`src/rtl/vga_frame_monitor.sv`:
```
// VGA frame monitor: measures line/frame timing and green pixel count,
// tracks lock against H_TOTAL/V_TOTAL, and emits a valid/ready frame report.
// Ports:
//   clk, rst_n            pixel clock, async active-low reset
//   hsync, vsync, rgb_in  active-low syncs and pixel data from timing stage
//   report_ready          downstream accepts report
//   report_valid          frame report available
//   line_len              clocks per line, last line of reported frame
//   frame_lines           lines in reported frame
//   green_cnt             GREEN_VAL pixels in reported frame
//   locked                timing matches H_TOTAL/V_TOTAL
//   err                   one-cycle pulse on entry to ERROR
//   overrun               sticky: a report was dropped under backpressure
module vga_frame_monitor #(
   parameter int unsigned H_TOTAL   = 800,
   parameter int unsigned V_TOTAL   = 525,
   parameter logic [7:0]  GREEN_VAL = 8'b000_111_00
) (
   input  logic        clk,
   input  logic        rst_n,
   input  logic        hsync,
   input  logic        vsync,
   input  logic [7:0]  rgb_in,
   input  logic        report_ready,
   output logic        report_valid,
   output logic [9:0]  line_len,
   output logic [9:0]  frame_lines,
   output logic [17:0] green_cnt,
   output logic        locked,
   output logic        err,
   output logic        overrun
);

   typedef enum logic [1:0] {HUNT, MEASURE, LOCKED, ERROR} state_t;

   localparam logic [9:0] H_CHK = 10'(H_TOTAL);
   localparam logic [9:0] V_CHK = 10'(V_TOTAL);

   state_t      state, state_nxt;
   logic        hs_r, vs_r, hs_p, vs_p;
   logic [7:0]  rgb_r;
   logic        hs_fe, vs_fe, grn_fe;
   logic [9:0]  lcnt, fcnt, last_int, intv;
   logic [17:0] gcnt;
   logic        skip, bad;
   logic [9:0]  snap_len, snap_lines;
   logic [17:0] snap_green;
   logic        ld;
   logic        h_bad, v_bad, enter_err;

   // Input register plus one event stage; the event stage sets the
   // report latency so that report_valid rises three edges after vsync
   // is first sampled low.
   always_ff @(posedge clk or negedge rst_n) begin
      if (!rst_n) begin
         hs_r   <= 1'b1;
         vs_r   <= 1'b1;
         hs_p   <= 1'b1;
         vs_p   <= 1'b1;
         rgb_r  <= '0;
         hs_fe  <= 1'b0;
         vs_fe  <= 1'b0;
         grn_fe <= 1'b0;
      end else begin
         hs_r   <= hsync;
         vs_r   <= vsync;
         hs_p   <= hs_r;
         vs_p   <= vs_r;
         rgb_r  <= rgb_in;
         hs_fe  <= hs_p & ~hs_r;
         vs_fe  <= vs_p & ~vs_r;
         grn_fe <= (rgb_r == GREEN_VAL);
      end
   end

   // Interval ending at this hsync fall, saturated at 1023.
   assign intv  = (lcnt == 10'h3ff) ? lcnt : lcnt + 10'd1;
   assign h_bad = hs_fe && !skip && (intv != H_CHK);
   assign v_bad = (fcnt != V_CHK);

   always_comb begin
      state_nxt = state;
      unique case (state)
         HUNT:    if (vs_fe) state_nxt = MEASURE;
         MEASURE: if (vs_fe) state_nxt = (bad || h_bad || v_bad) ? ERROR : LOCKED;
         LOCKED:  if (h_bad || (vs_fe && v_bad)) state_nxt = ERROR;
         ERROR:   if (vs_fe) state_nxt = MEASURE;
      endcase
      enter_err = (state_nxt == ERROR) && (state != ERROR);
   end

   assign locked = (state == LOCKED);

   always_ff @(posedge clk or negedge rst_n) begin
      if (!rst_n) begin
         state    <= HUNT;
         lcnt     <= '0;
         fcnt     <= '0;
         gcnt     <= '0;
         last_int <= '0;
         skip     <= 1'b1;
         bad      <= 1'b0;
         err      <= 1'b0;
      end else begin
         state <= state_nxt;
         err   <= enter_err;
         lcnt  <= hs_fe ? 10'd0 : intv;
         if (hs_fe) last_int <= intv;
         // Partial line from hunting is never checked.
         if (state == HUNT) skip <= 1'b1;
         else if (hs_fe)    skip <= 1'b0;
         if (state != MEASURE) bad <= 1'b0;
         else if (h_bad)       bad <= 1'b1;
         // A coincident hsync fall opens the new frame.
         if (vs_fe)      fcnt <= {9'd0, hs_fe};
         else if (hs_fe) fcnt <= (fcnt == 10'h3ff) ? fcnt : fcnt + 10'd1;
         if (vs_fe)       gcnt <= '0;
         else if (grn_fe) gcnt <= (gcnt == 18'h3ffff) ? gcnt : gcnt + 18'd1;
      end
   end

   always_ff @(posedge clk or negedge rst_n) begin
      if (!rst_n) begin
         snap_len   <= '0;
         snap_lines <= '0;
         snap_green <= '0;
         ld         <= 1'b0;
      end else begin
         ld <= vs_fe && (state != HUNT);
         if (vs_fe) begin
            snap_len   <= hs_fe ? intv : last_int;
            snap_lines <= fcnt;
            snap_green <= gcnt;
         end
      end
   end

   always_ff @(posedge clk or negedge rst_n) begin
      if (!rst_n) begin
         report_valid <= 1'b0;
         line_len     <= '0;
         frame_lines  <= '0;
         green_cnt    <= '0;
         overrun      <= 1'b0;
      end else if (ld) begin
         if (!report_valid || report_ready) begin
            report_valid <= 1'b1;
            line_len     <= snap_len;
            frame_lines  <= snap_lines;
            green_cnt    <= snap_green;
         end else begin
            overrun <= 1'b1;
         end
      end else if (report_ready) begin
         report_valid <= 1'b0;
      end
   end

endmodule

```
`config.mk`:
```
export PLATFORM = ihp-sg13g2
export DESIGN_NAME = vga_frame_monitor
export DESIGN_NICKNAME = d
export VERILOG_FILES = /design/src/rtl/vga_frame_monitor.sv
export SDC_FILE = /design/constraint.sdc
export NUM_CORES = 1
export LEC_CHECK = 0
export ABC_AREA = 0
export BUFFER_PORTS_ARGS = -buffer_cell sg13g2_buf_2
export CELL_PAD_IN_SITES_DETAIL_PLACEMENT = 1
export CELL_PAD_IN_SITES_GLOBAL_PLACEMENT = 1
export CORE_ASPECT_RATIO = 1.75
export CORE_MARGIN = 20
export CORE_UTILIZATION = 53
export DETAILED_ROUTE_END_ITERATION = 10
export GPL_ROUTABILITY_DRIVEN = 0
export HOLD_SLACK_MARGIN = 0.12
export PLACE_DENSITY_LB_ADDON = 0.1
export SYNTH_ARGS = -nofsm -noshare
export SYNTH_HDL_FRONTEND = slang
export SYNTH_SLANG_ARGS = --single-unit
```
`constraint.sdc`:
```
create_clock -name clk -period 1.72 [get_ports clk]
set_input_delay 0.344 -clock clk [delete_from_list [all_inputs] [get_ports clk]]
set_output_delay 0.344 -clock clk [all_outputs]
set_load 0.05 [all_outputs]
```
==> results of run 1 <==
[path summary, 6_finish.rpt]
| kind | end | startpoint | depth (start not counted) |
|---|---|---|---|
| worst max register to register | gcnt[5] | gcnt[8] | 5 |
| worst min-delay path | hs_p | hs_r | 0 |
| min in group asynchronous | last_int[7] | rst_n | 2 |
| max in group asynchronous | last_int[4] | rst_n | 3 |
| worst min register to register | hs_p | hs_r | 0 |
| worst max-delay path | gcnt[5] | gcnt[8] | 5 |
[power breakdown]
part / switching, uW / internal, uW
combinational: 407 / 294
clock: 1180 / 2780
sequential: 124 / 5000
[cells in the final DEF (no fill, tap or decap), drive strengths merged, types with 5 or more instances in the layout]
cell type,instances
buf,156
dfrbpq,147
mux2,85
nor2,34
a21oi,29
inv,28
nor3,18
and2,17
nand2,15
nand3,13
o21ai,10
dlygate4sd3,10
and3,9
nand4,8
nor4,8
xnor2,7
and4,6
nor2b,5
xor2,5
[state kept, by name (all words and copies together), names as in the netlist, 10 cells and up]
signal,flops
snap_lines,10
gcnt,18
frame_lines,10
green_cnt,18
snap_len,10
lcnt,10
last_int,10
snap_green,18
line_len,10
fcnt,10
[cell families (layout without fill, tap and decap cells)]
| logic type | count (synthesis) | count (layout) | synth area share |
|---|---|---|---|
| DFF | 147 | 147 | 0.6576 |
| and+or+nand+nor | 140 | 140 | 0.1185 |
| muxes | 85 | 85 | 0.1410 |
| AOI/OAI and AO/OA | 43 | 43 | 0.03711 |
| buffers and inverters | 40 | 194 | 0.02999 |
| xor gates and xnor gates | 12 | 12 | 0.01590 |
[layout make-up]
cell class	count	area, um2	area share
clock inverter	13	70.76	0.005295
clock buffer	49	1504	0.1125
timing repair buffer	117	1085	0.08118
inverter	15	81.65	0.006109
sequential	147	7201	0.5388
multi-input combinational	280	3422	0.2560
[metrics by stage]
step                      total power, uW  utilization  hold WS [ns]  cell area [um2]  cells
after floorplan                      5576            -        0.1911            10950    467
after global placement               5811       0.5787        0.1928            11630    549
after detailed placement             5835       0.5787        0.2012            11630    549
after CTS                            9822       0.6652        0.2020            13360    621
after global routing                10040       0.6652        0.2114            13360    621
final                                9771       0.6652        0.2078            13360    621
[worst register-to-register path, delay by kind of cell (launching register included)]
kind,cells,stage delay (ns)
flip-flops,1,0.24
AND/OR/NAND/NOR,5,1.02
[routing by layer]
metal,up-vias,wire length [um]
Metal3,63,6681
Metal4,0,304
Metal2,1835,12030
Metal5,-,0
Metal1,2055,-
==> results.yml, run 1 <==
yosys:
  yosys_warnings: 1
  synth.distinct_cells: 29
  syn_nets: 480
  syn_inst: 467
  synth_top_area_share: 0.6576
  seq_area_frac_synth: 0.6576
  synth_area_um2: 10950
  synth_area_leaders: "dfrbpq_1 (66%), mux2_1 (14%), a21oi_1 (2.4%)"
  ys_seq_elements: 147
  syn_area_per_cell_um2: 23.45
  synth_top_flop_cell: "dfrbpq_1"
  synth.top_cells.by_count: "dfrbpq_1 (147), mux2_1 (84), nor2_1 (33)"
  yosysMostFrequentCell: "dfrbpq_1"
  synth_largest_area_cell: "dfrbpq_1"
timing:
  worst_pin_slew_ns: 0.3318
  drv_fanout: 1
  rsz0062_at_grt: "no"
  maxSlewViolCount: 0
  period_needed_ns: 1.373
  finalHoldViolCount: 0
  worst_slack_ns: 0.3472
  fin_crit_sh: 0.7982
  slew_headroom: 0.8677
  skew_ns: 0.007936
  timing.setup.tns_ns: 0
  setup_viol: 0
  max_clock_freq_mhz: 728.4
route:
  routedWlPerCell_um: 30.62
  drt_iter0_markers: 196
  drcViolationCount: 0
  num_vias: 3953
  ant_nets: 0
  viasPerCell: 6.366
  wirelength_um: 19010
  drt_pre_antenna_iters: 4
clock_tree:
  cts.sinks: 147
  cts_repair_resize_count: 0
  cts_buffer_depth: 3
  cts_tree: "done"
  worstSkewPairLatency_ns: 0.36
  cts_max_level: 5
  cts-root-buf: "buf_8"
  cts_buffers: 49
  clk_pin_slew_ns: 0.02
  cts_setup_buffers: 0
  hold_buffers: 10
placement:
  place_ws_ns: 0.3775
  port_buffers: 54
  hpwl_um: 13210
final_layout:
  nFillCells: 1084
  syn_to_final_growth_pct: 22.03
  layout.nets: 623
  antennaDiodeCount: 0
  drive_gt1_frac: 0.1836
die:
  design.core.area_um2: 20090
  dieArea_um2: 34220
  ios: 55
  initial_core_util: 0.5451
  die_w_um: 148.7
  core.rowCount: 49
  nWellTaps: 0
  die_h_um: 230.2
global_route:
  grt_max_degree: 17
  grt_usage: 0.07898
  use_metal2: 0.2375
  grt_use_metal3: 0.09604
  overflow: 0
  grt_pass1_vias: 4236
  antenna_found_initial: 0
  grt_pass1_wl_um: 30190
  top_usage_layer: "Metal2"
  gr-usage-metal4: 0.0001362
status:
  status: "complete, but fails checks"
  violations: "max-fanout violations"
worst_setup_path:
  cp_max_fo: 7
  critPathTopFamily: "simple AND/OR/NAND/NOR gates"
  reg2reg_slack_ns: 0.35
  cp.arrival_ns: 1.60
  cpPeakStageDelay_ns: 0.35
  path_cells: "nand4_1 -> nor4_2 -> nand3_1 -> and3_1 -> nor3_2"
  crit_type: "flop to flop"
  critPathBufInv: 0
  endpoint_kind: "flop"
  cp-start-kind: "flop"
  critPathRequiredTime_ns: 1.95
  critPathSlowestCell: "nor4_2"
power:
  p_per_area_nw_per_um2: 731.1
  ir_worst_vdd_v: 0.005286
  cellLeakagePower_uw: 0.4699
flow_run:
  cap_violations: 0
hold_path:
  hold_class: "flop to flop"
Power figures use the tool's default switching activity.
==> run 2: changes to the inputs <==
--- a/config.mk
+++ b/config.mk
@@ -11,7 +11,7 @@
 export CELL_PAD_IN_SITES_GLOBAL_PLACEMENT = 1
 export CORE_ASPECT_RATIO = 1.75
 export CORE_MARGIN = 20
-export CORE_UTILIZATION = 53
+export CORE_UTILIZATION = 49
 export DETAILED_ROUTE_END_ITERATION = 10
 export GPL_ROUTABILITY_DRIVEN = 0
 export HOLD_SLACK_MARGIN = 0.12
==> constraint.sdc (replaced) <==
create_clock -name clk -period 1.37 [get_ports clk]
set_input_delay 0.274 -clock clk [delete_from_list [all_inputs] [get_ports clk]]
set_output_delay 0.274 -clock clk [all_outputs]
set_load 0.05 [all_outputs]
==> run 2 against run 1 <==
The run still ends with max-fanout violations unresolved. Final cell count grew 1.9%. Worst setup slack lost 0.22 ns. Combinational power grew 24%. Final area grew 0.96%. Utilization shrank 4.5 points. Clock power grew 27%. Worst hold slack lost 0.0052 ns. Wire length shrank 0.83%. Non-clock buffer count grew 12. Critical path type unchanged. Highest routed layer unchanged.
==> results.yml, run 2 (synthesis results as in run 1) <==
timing:
  setup_viol: 0
  slew_headroom: 0.8897
  worst_slack_ns: 0.1314
  max_clock_freq_mhz: 807.4
  skew_ns: 0.004548
  drv_fanout: 1
  worst_pin_slew_ns: 0.2767
  period_needed_ns: 1.239
  timing.setup.tns_ns: 0
  fin_crit_sh: 0.9041
  rsz0062_at_grt: "no"
  finalHoldViolCount: 0
  maxSlewViolCount: 0
global_route:
  grt_max_degree: 17
  grt_pass1_vias: 4362
  overflow: 0
  antenna_found_initial: 0
  grt_pass1_wl_um: 30210
  grt_usage: 0.07261
status:
  status: "complete, but fails checks"
  violations: "max-fanout violations"
worst_setup_path:
  r2r_cells: 5
  cp.arrival_ns: 1.49
  critPathSlowestCell: "and4_1"
  rr_startpoint: "lcnt[0]"
  worst-path-stages: 5
  crit_type: "flop to flop"
  cp_max_fo: 7
  cp-start-kind: "flop"
  critPathBufInv: 0
  endpoint: "snap_len[8]"
  r2r_end: "snap_len[8]"
  cpPeakStageDelay_ns: 0.26
  path_cells: "and4_1 -> and4_1 -> mux2_1 -> mux2_1 -> mux2_1"
  reg2reg_slack_ns: 0.13
  worst_setup_path_startpoint: "lcnt[0]"
  critPathRequiredTime_ns: 1.62
  critPathTopFamily: "simple AND/OR/NAND/NOR gates"
  crit_path_frequent_cell: "mux2_1"
  endpoint_kind: "flop"
final_layout:
  antennaDiodeCount: 0
  regArea_um2: 7201
  syn_to_final_growth_pct: 23.21
  design_area_um2: 13490
  top_regs: "gcnt (18), green_cnt (18), snap_green (18)"
  nFillCells: 1195
  final_cell_mix: "dfrbpq_1 (147), mux2_1 (84), buf_2 (68), buf_1 (45), buf_8 (35)"
  multi_input_area_um2: 3422
  final_common_cell: "dfrbpq_1"
  layout.nets: 635
  final_core_util: 0.6205
  drive_gt1_frac: 0.1991
power:
  p_per_area_nw_per_um2: 911.0
  ir_worst_vdd_v: 0.01062
  total_power_uw: 12290
  cellLeakagePower_uw: 0.5705
route:
  wirelength_um: 18850
  routedWlPerCell_um: 29.79
  ant_nets: 0
  viasPerCell: 6.213
  drcViolationCount: 0
  drt_iter0_markers: 165
  num_vias: 3933
  drt_pre_antenna_iters: 4
die:
  die_w_um: 153.0
  ios: 55
  design.core.area_um2: 21750
  initial_core_util: 0.5036
  die_h_um: 237.8
  dieArea_um2: 36380
  core.rowCount: 51
  nWellTaps: 0
placement:
  port_buffers: 54
  dpl_cell_area_um2: 11740
  hpwl_um: 13500
  place_ws_ns: 0.1492
flow_run:
  cap_violations: 0
clock_tree:
  clk_pin_slew_ns: 0.03
  cts_max_level: 5
  cts_repair_resize_count: 0
  worstSkewPairLatency_ns: 0.37
  cts_buffer_depth: 3
  cts_buffers: 49
  cts.sinks: 147
  cts-root-buf: "buf_8"
  cts_tree: "done"
hold_path:
  hold_class: "flop to flop"
[run 2: changes by cell type in the layout (fill, tap and decap cells not counted), sizes merged]
cell / before / now
buf: 156 / 167
dlygate4sd3: 10 / 11
[run 2: where the power goes]
part,switching [uW],internal [uW]
Sequential,148,6270
Combinational,492,373
Clock,1520,3490
[run 2: layer usage]
layer   vias up  routed length [um]  part of all wire  global-route usage
Metal5        -                   0                 0                   0
Metal4        0                 214             0.011                   0
Metal3       29                6922              0.37             0.09399
Metal2     1823               11720              0.62              0.2101
Metal1     2081                   -                 -                   -
[run 2: worst min path at each step]
| stage | start | end | slack (ns) | cells past startpoint |
|---|---|---|---|---|
| 4_1_cts | vs_r | vs_p | 0.20 | 0 |
| 3_5_place_dp | vs_r | vs_p | 0.20 | 0 |
| 2_1_floorplan | hs_r | hs_p | 0.19 | 0 |
| 6_report | vs_r | vs_p | 0.20 | 0 |
| 5_1_grt | vs_r | vs_p | 0.21 | 0 |
| 3_3_place_gp | hs_r | hs_p | 0.19 | 0 |
[run 2: what timing repair did]
item                                   CTS  global route
hold buffers                            11             0
endpoints found under the hold margin   11             0
setup buffers                            0             0
[run 2: through the flow]
| step | instances | hold WS (ns) |
|---|---|---|
| 3_3_place_gp | 559 | 0.1946 |
| 2_1_floorplan | 467 | 0.1911 |
| 3_5_place_dp | 560 | 0.1978 |
| 6_report | 633 | 0.2027 |
| 5_1_grt | 633 | 0.2129 |
| 4_1_cts | 633 | 0.2050 |
[run 2: cell type report]
class                      instances  share of cell area
clock inverter                    13            0.005244
inverter                          15            0.006051
multi-input combinational        280              0.2536
timing repair buffer             129             0.08996
clock buffer                      49              0.1115
sequential                       147              0.5337
[run 2: worst register-to-register path, stage delays in order (launching register included)]
cell	delay [ns]
dfrbpq_1	0.22
and4_1	0.26
and4_1	0.21
mux2_1	0.19
mux2_1	0.13
mux2_1	0.11
==> run 3: changes to the inputs <==
--- a/config.mk
+++ b/config.mk
@@ -13,9 +13,9 @@
 export CORE_MARGIN = 20
 export CORE_UTILIZATION = 49
 export DETAILED_ROUTE_END_ITERATION = 10
-export GPL_ROUTABILITY_DRIVEN = 0
 export HOLD_SLACK_MARGIN = 0.12
 export PLACE_DENSITY_LB_ADDON = 0.1
+export SETUP_SLACK_MARGIN = 0.4
 export SYNTH_ARGS = -nofsm -noshare
 export SYNTH_HDL_FRONTEND = slang
 export SYNTH_SLANG_ARGS = --single-unit
==> run 3 against run 2 <==
The run still ends with max-fanout violations unresolved. Count of clock-buffer cells in the layout stayed put. Largest cell class unchanged. First-iteration DRC count is 53% higher. Critical path type unchanged. Clock power hardly changed. Critical endpoint is now gcnt[15].
==> results.yml, run 3 (synthesis results as in run 1) <==
worst_setup_path:
  rr_startpoint: "gcnt[8]"
  endpoint: "gcnt[15]"
  endpoint_kind: "flop"
  cp_max_fo: 4
  r2r_cells: 8
  worst_setup_path_startpoint: "gcnt[8]"
  r2r_end: "gcnt[15]"
  reg2reg_slack_ns: 0.14
  cp-start-kind: "flop"
  cp.arrival_ns: 1.48
  critPathRequiredTime_ns: 1.62
  crit_type: "flop to flop"
power:
  power_frac_seq: 0.511
  p_sw_frac: 0.1783
  p_per_area_nw_per_um2: 834.2
  ir_worst_vdd_v: 0.009569
  p_switching_uw: 2260
  p_comb_frac: 0.094
  p_int_uw: 10410
  cellLeakagePower_uw: 0.4900
  p_clk_frac: 0.394
final_layout:
  final_core_util: 0.6986
  design_area_um2: 15190
  layoutNonFillerInstCount: 717
  drive_gt1_frac: 0.3794
  nFillCells: 1129
  syn_to_final_growth_pct: 38.72
  final_cell_mix: "buf_1 (109), mux2_1 (84), buf_8 (80), dfrbpq_1 (74), dfrbpq_2 (73)"
  final_common_cell: "buf_1"
  top_regs: "gcnt (18), green_cnt (18), snap_green (18)"
  antennaDiodeCount: 0
  layout.nets: 719
placement:
  routabilityCongestion: 0.4980
  port_buffers: 54
  dpl_cell_area_um2: 11730
  place_inst: 557
  hpwl_um: 13540
die:
  nWellTaps: 0
  ios: 55
  die_w_um: 153.0
  die_h_um: 237.8
  dieArea_um2: 36380
  design.core.area_um2: 21750
  initial_core_util: 0.5036
  core.rowCount: 51
status:
  violations: "max-fanout violations"
  status: "complete, but fails checks"
route:
  drcViolationCount: 0
  wirelength_um: 22010
  drt_iter0_markers: 253
  drt_pre_antenna_iters: 4
  num_vias: 4401
  viasPerCell: 6.138
  metal3WireLength_um: 7821
  route.metal4.wl_um: 491
  routedWlPerCell_um: 30.69
  wl_metal2_um: 13690
  ant_nets: 0
clock_tree:
  cts_max_level: 5
  cts_buffer_depth: 3
  cts.sinks: 147
  cts-root-buf: "buf_8"
  cts_buffers: 49
  cts_tree: "done"
  worstSkewPairLatency_ns: 0.37
  clk_pin_slew_ns: 0.03
timing:
  finalHoldViolCount: 0
  setup_viol: 0
  worst_pin_slew_ns: 0.2481
  maxSlewViolCount: 0
  fin_crit_sh: 0.9011
  skew_ns: 0.01113
  whs_ns: 0.1490
  rsz0062_at_grt: "yes"
  drv_fanout: 1
  timing.setup.tns_ns: 0
  period_needed_ns: 1.235
  slew_headroom: 0.9011
  max_clock_freq_mhz: 810.0
global_route:
  grt_pass1_wl_um: 33030
  grt_max_degree: 17
  grt_pass1_vias: 4518
  grt_usage: 0.07982
  antenna_found_initial: 0
  overflow: 0
hold_path:
  hold_class: "input port to flop"
flow_run:
  cap_violations: 0
==> run 3: cell count changes in the layout (fill, tap and decap cells not counted), moves of 9 or more <==
| cell | delta |
|---|---|
| buf_1 | +64 |
| dfrbpq_2 | +73 |
| a21oi_2 | +9 |
| buf_2 | -28 |
| nand2_2 | +10 |
| buf_8 | +45 |
| nand2_1 | -10 |
| nor3_1 | -10 |
| nor3_2 | +10 |
| dfrbpq_1 | -73 |
| a21oi_1 | -9 |
==> run 3: area by class of cell <==
cell class                 count  area [um2]  share of cell area
clock inverter                13       70.76            0.004658
multi-input combinational    280        3667              0.2414
timing repair buffer         213        2527              0.1664
inverter                      15       88.91            0.005852
sequential                   147        7334              0.4827
clock buffer                  49        1504             0.09901
==> run 3: metal layers <==
layer / vias to the layer above / track usage / share of wire
Metal1: 2234 / - / -
Metal2: 2091 / 0.2359 / 0.62
Metal3: 76 / 0.09876 / 0.36
Metal4: 0 / 0.0009877 / 0.022
Metal5: - / 0 / 0
==> run 3: critical path: stages, from the launching register on <==
cell and delay, ns:
dfrbpq_2 0.19, nand4_1 0.17, buf_1 0.12, buf_1 0.07
buf_2 0.09, nor2_2 0.08, and2_2 0.15, mux2_1 0.17
and2_1 0.08
==> run 3: worst min path at each step <==
stage / depth (start not counted) / to / slack (ns) / start
3_3_place_gp: 0 / hs_p / 0.19 / hs_r
2_1_floorplan: 0 / hs_p / 0.19 / hs_r
4_1_cts: 3 / overrun / 0.14 / report_ready
6_report: 3 / report_valid / 0.15 / report_ready
5_1_grt: 3 / report_valid / 0.13 / report_ready
3_5_place_dp: 0 / hs_p / 0.20 / hs_r
==> run 3: metrics by stage <==
| step | total power (uW) | setup slack, ns |
|---|---|---|
| global placement | 7325 | 0.1534 |
| detailed placement | 7354 | 0.08025 |
| global route | 13030 | 0.06478 |
| floorplan | 7041 | 0.2480 |
| CTS | 12610 | 0.2615 |
| finish | 12670 | 0.1354 |
==> run 3: what timing repair did <==
action | 4_1_cts | 5_1_grt
resized for setup | 158 | 74
pin swaps | 25 | 22
hold endpoints to repair | 10 | 0
hold buffers | 10 | 0
gates cloned | 0 | 0
setup buffers | 50 | 38
setup endpoints to repair | 119 | 124
==> run 3: power by group through the flow <==
stage / clock network, uW / logic, uW / registers (uW)
floorplan: 0 / 424 / 6620
global route: 5240 / 1270 / 6510
CTS: 5020 / 1130 / 6460
finish: 5000 / 1200 / 6480
detailed placement: 0 / 873 / 6480
global placement: 0 / 852 / 6470
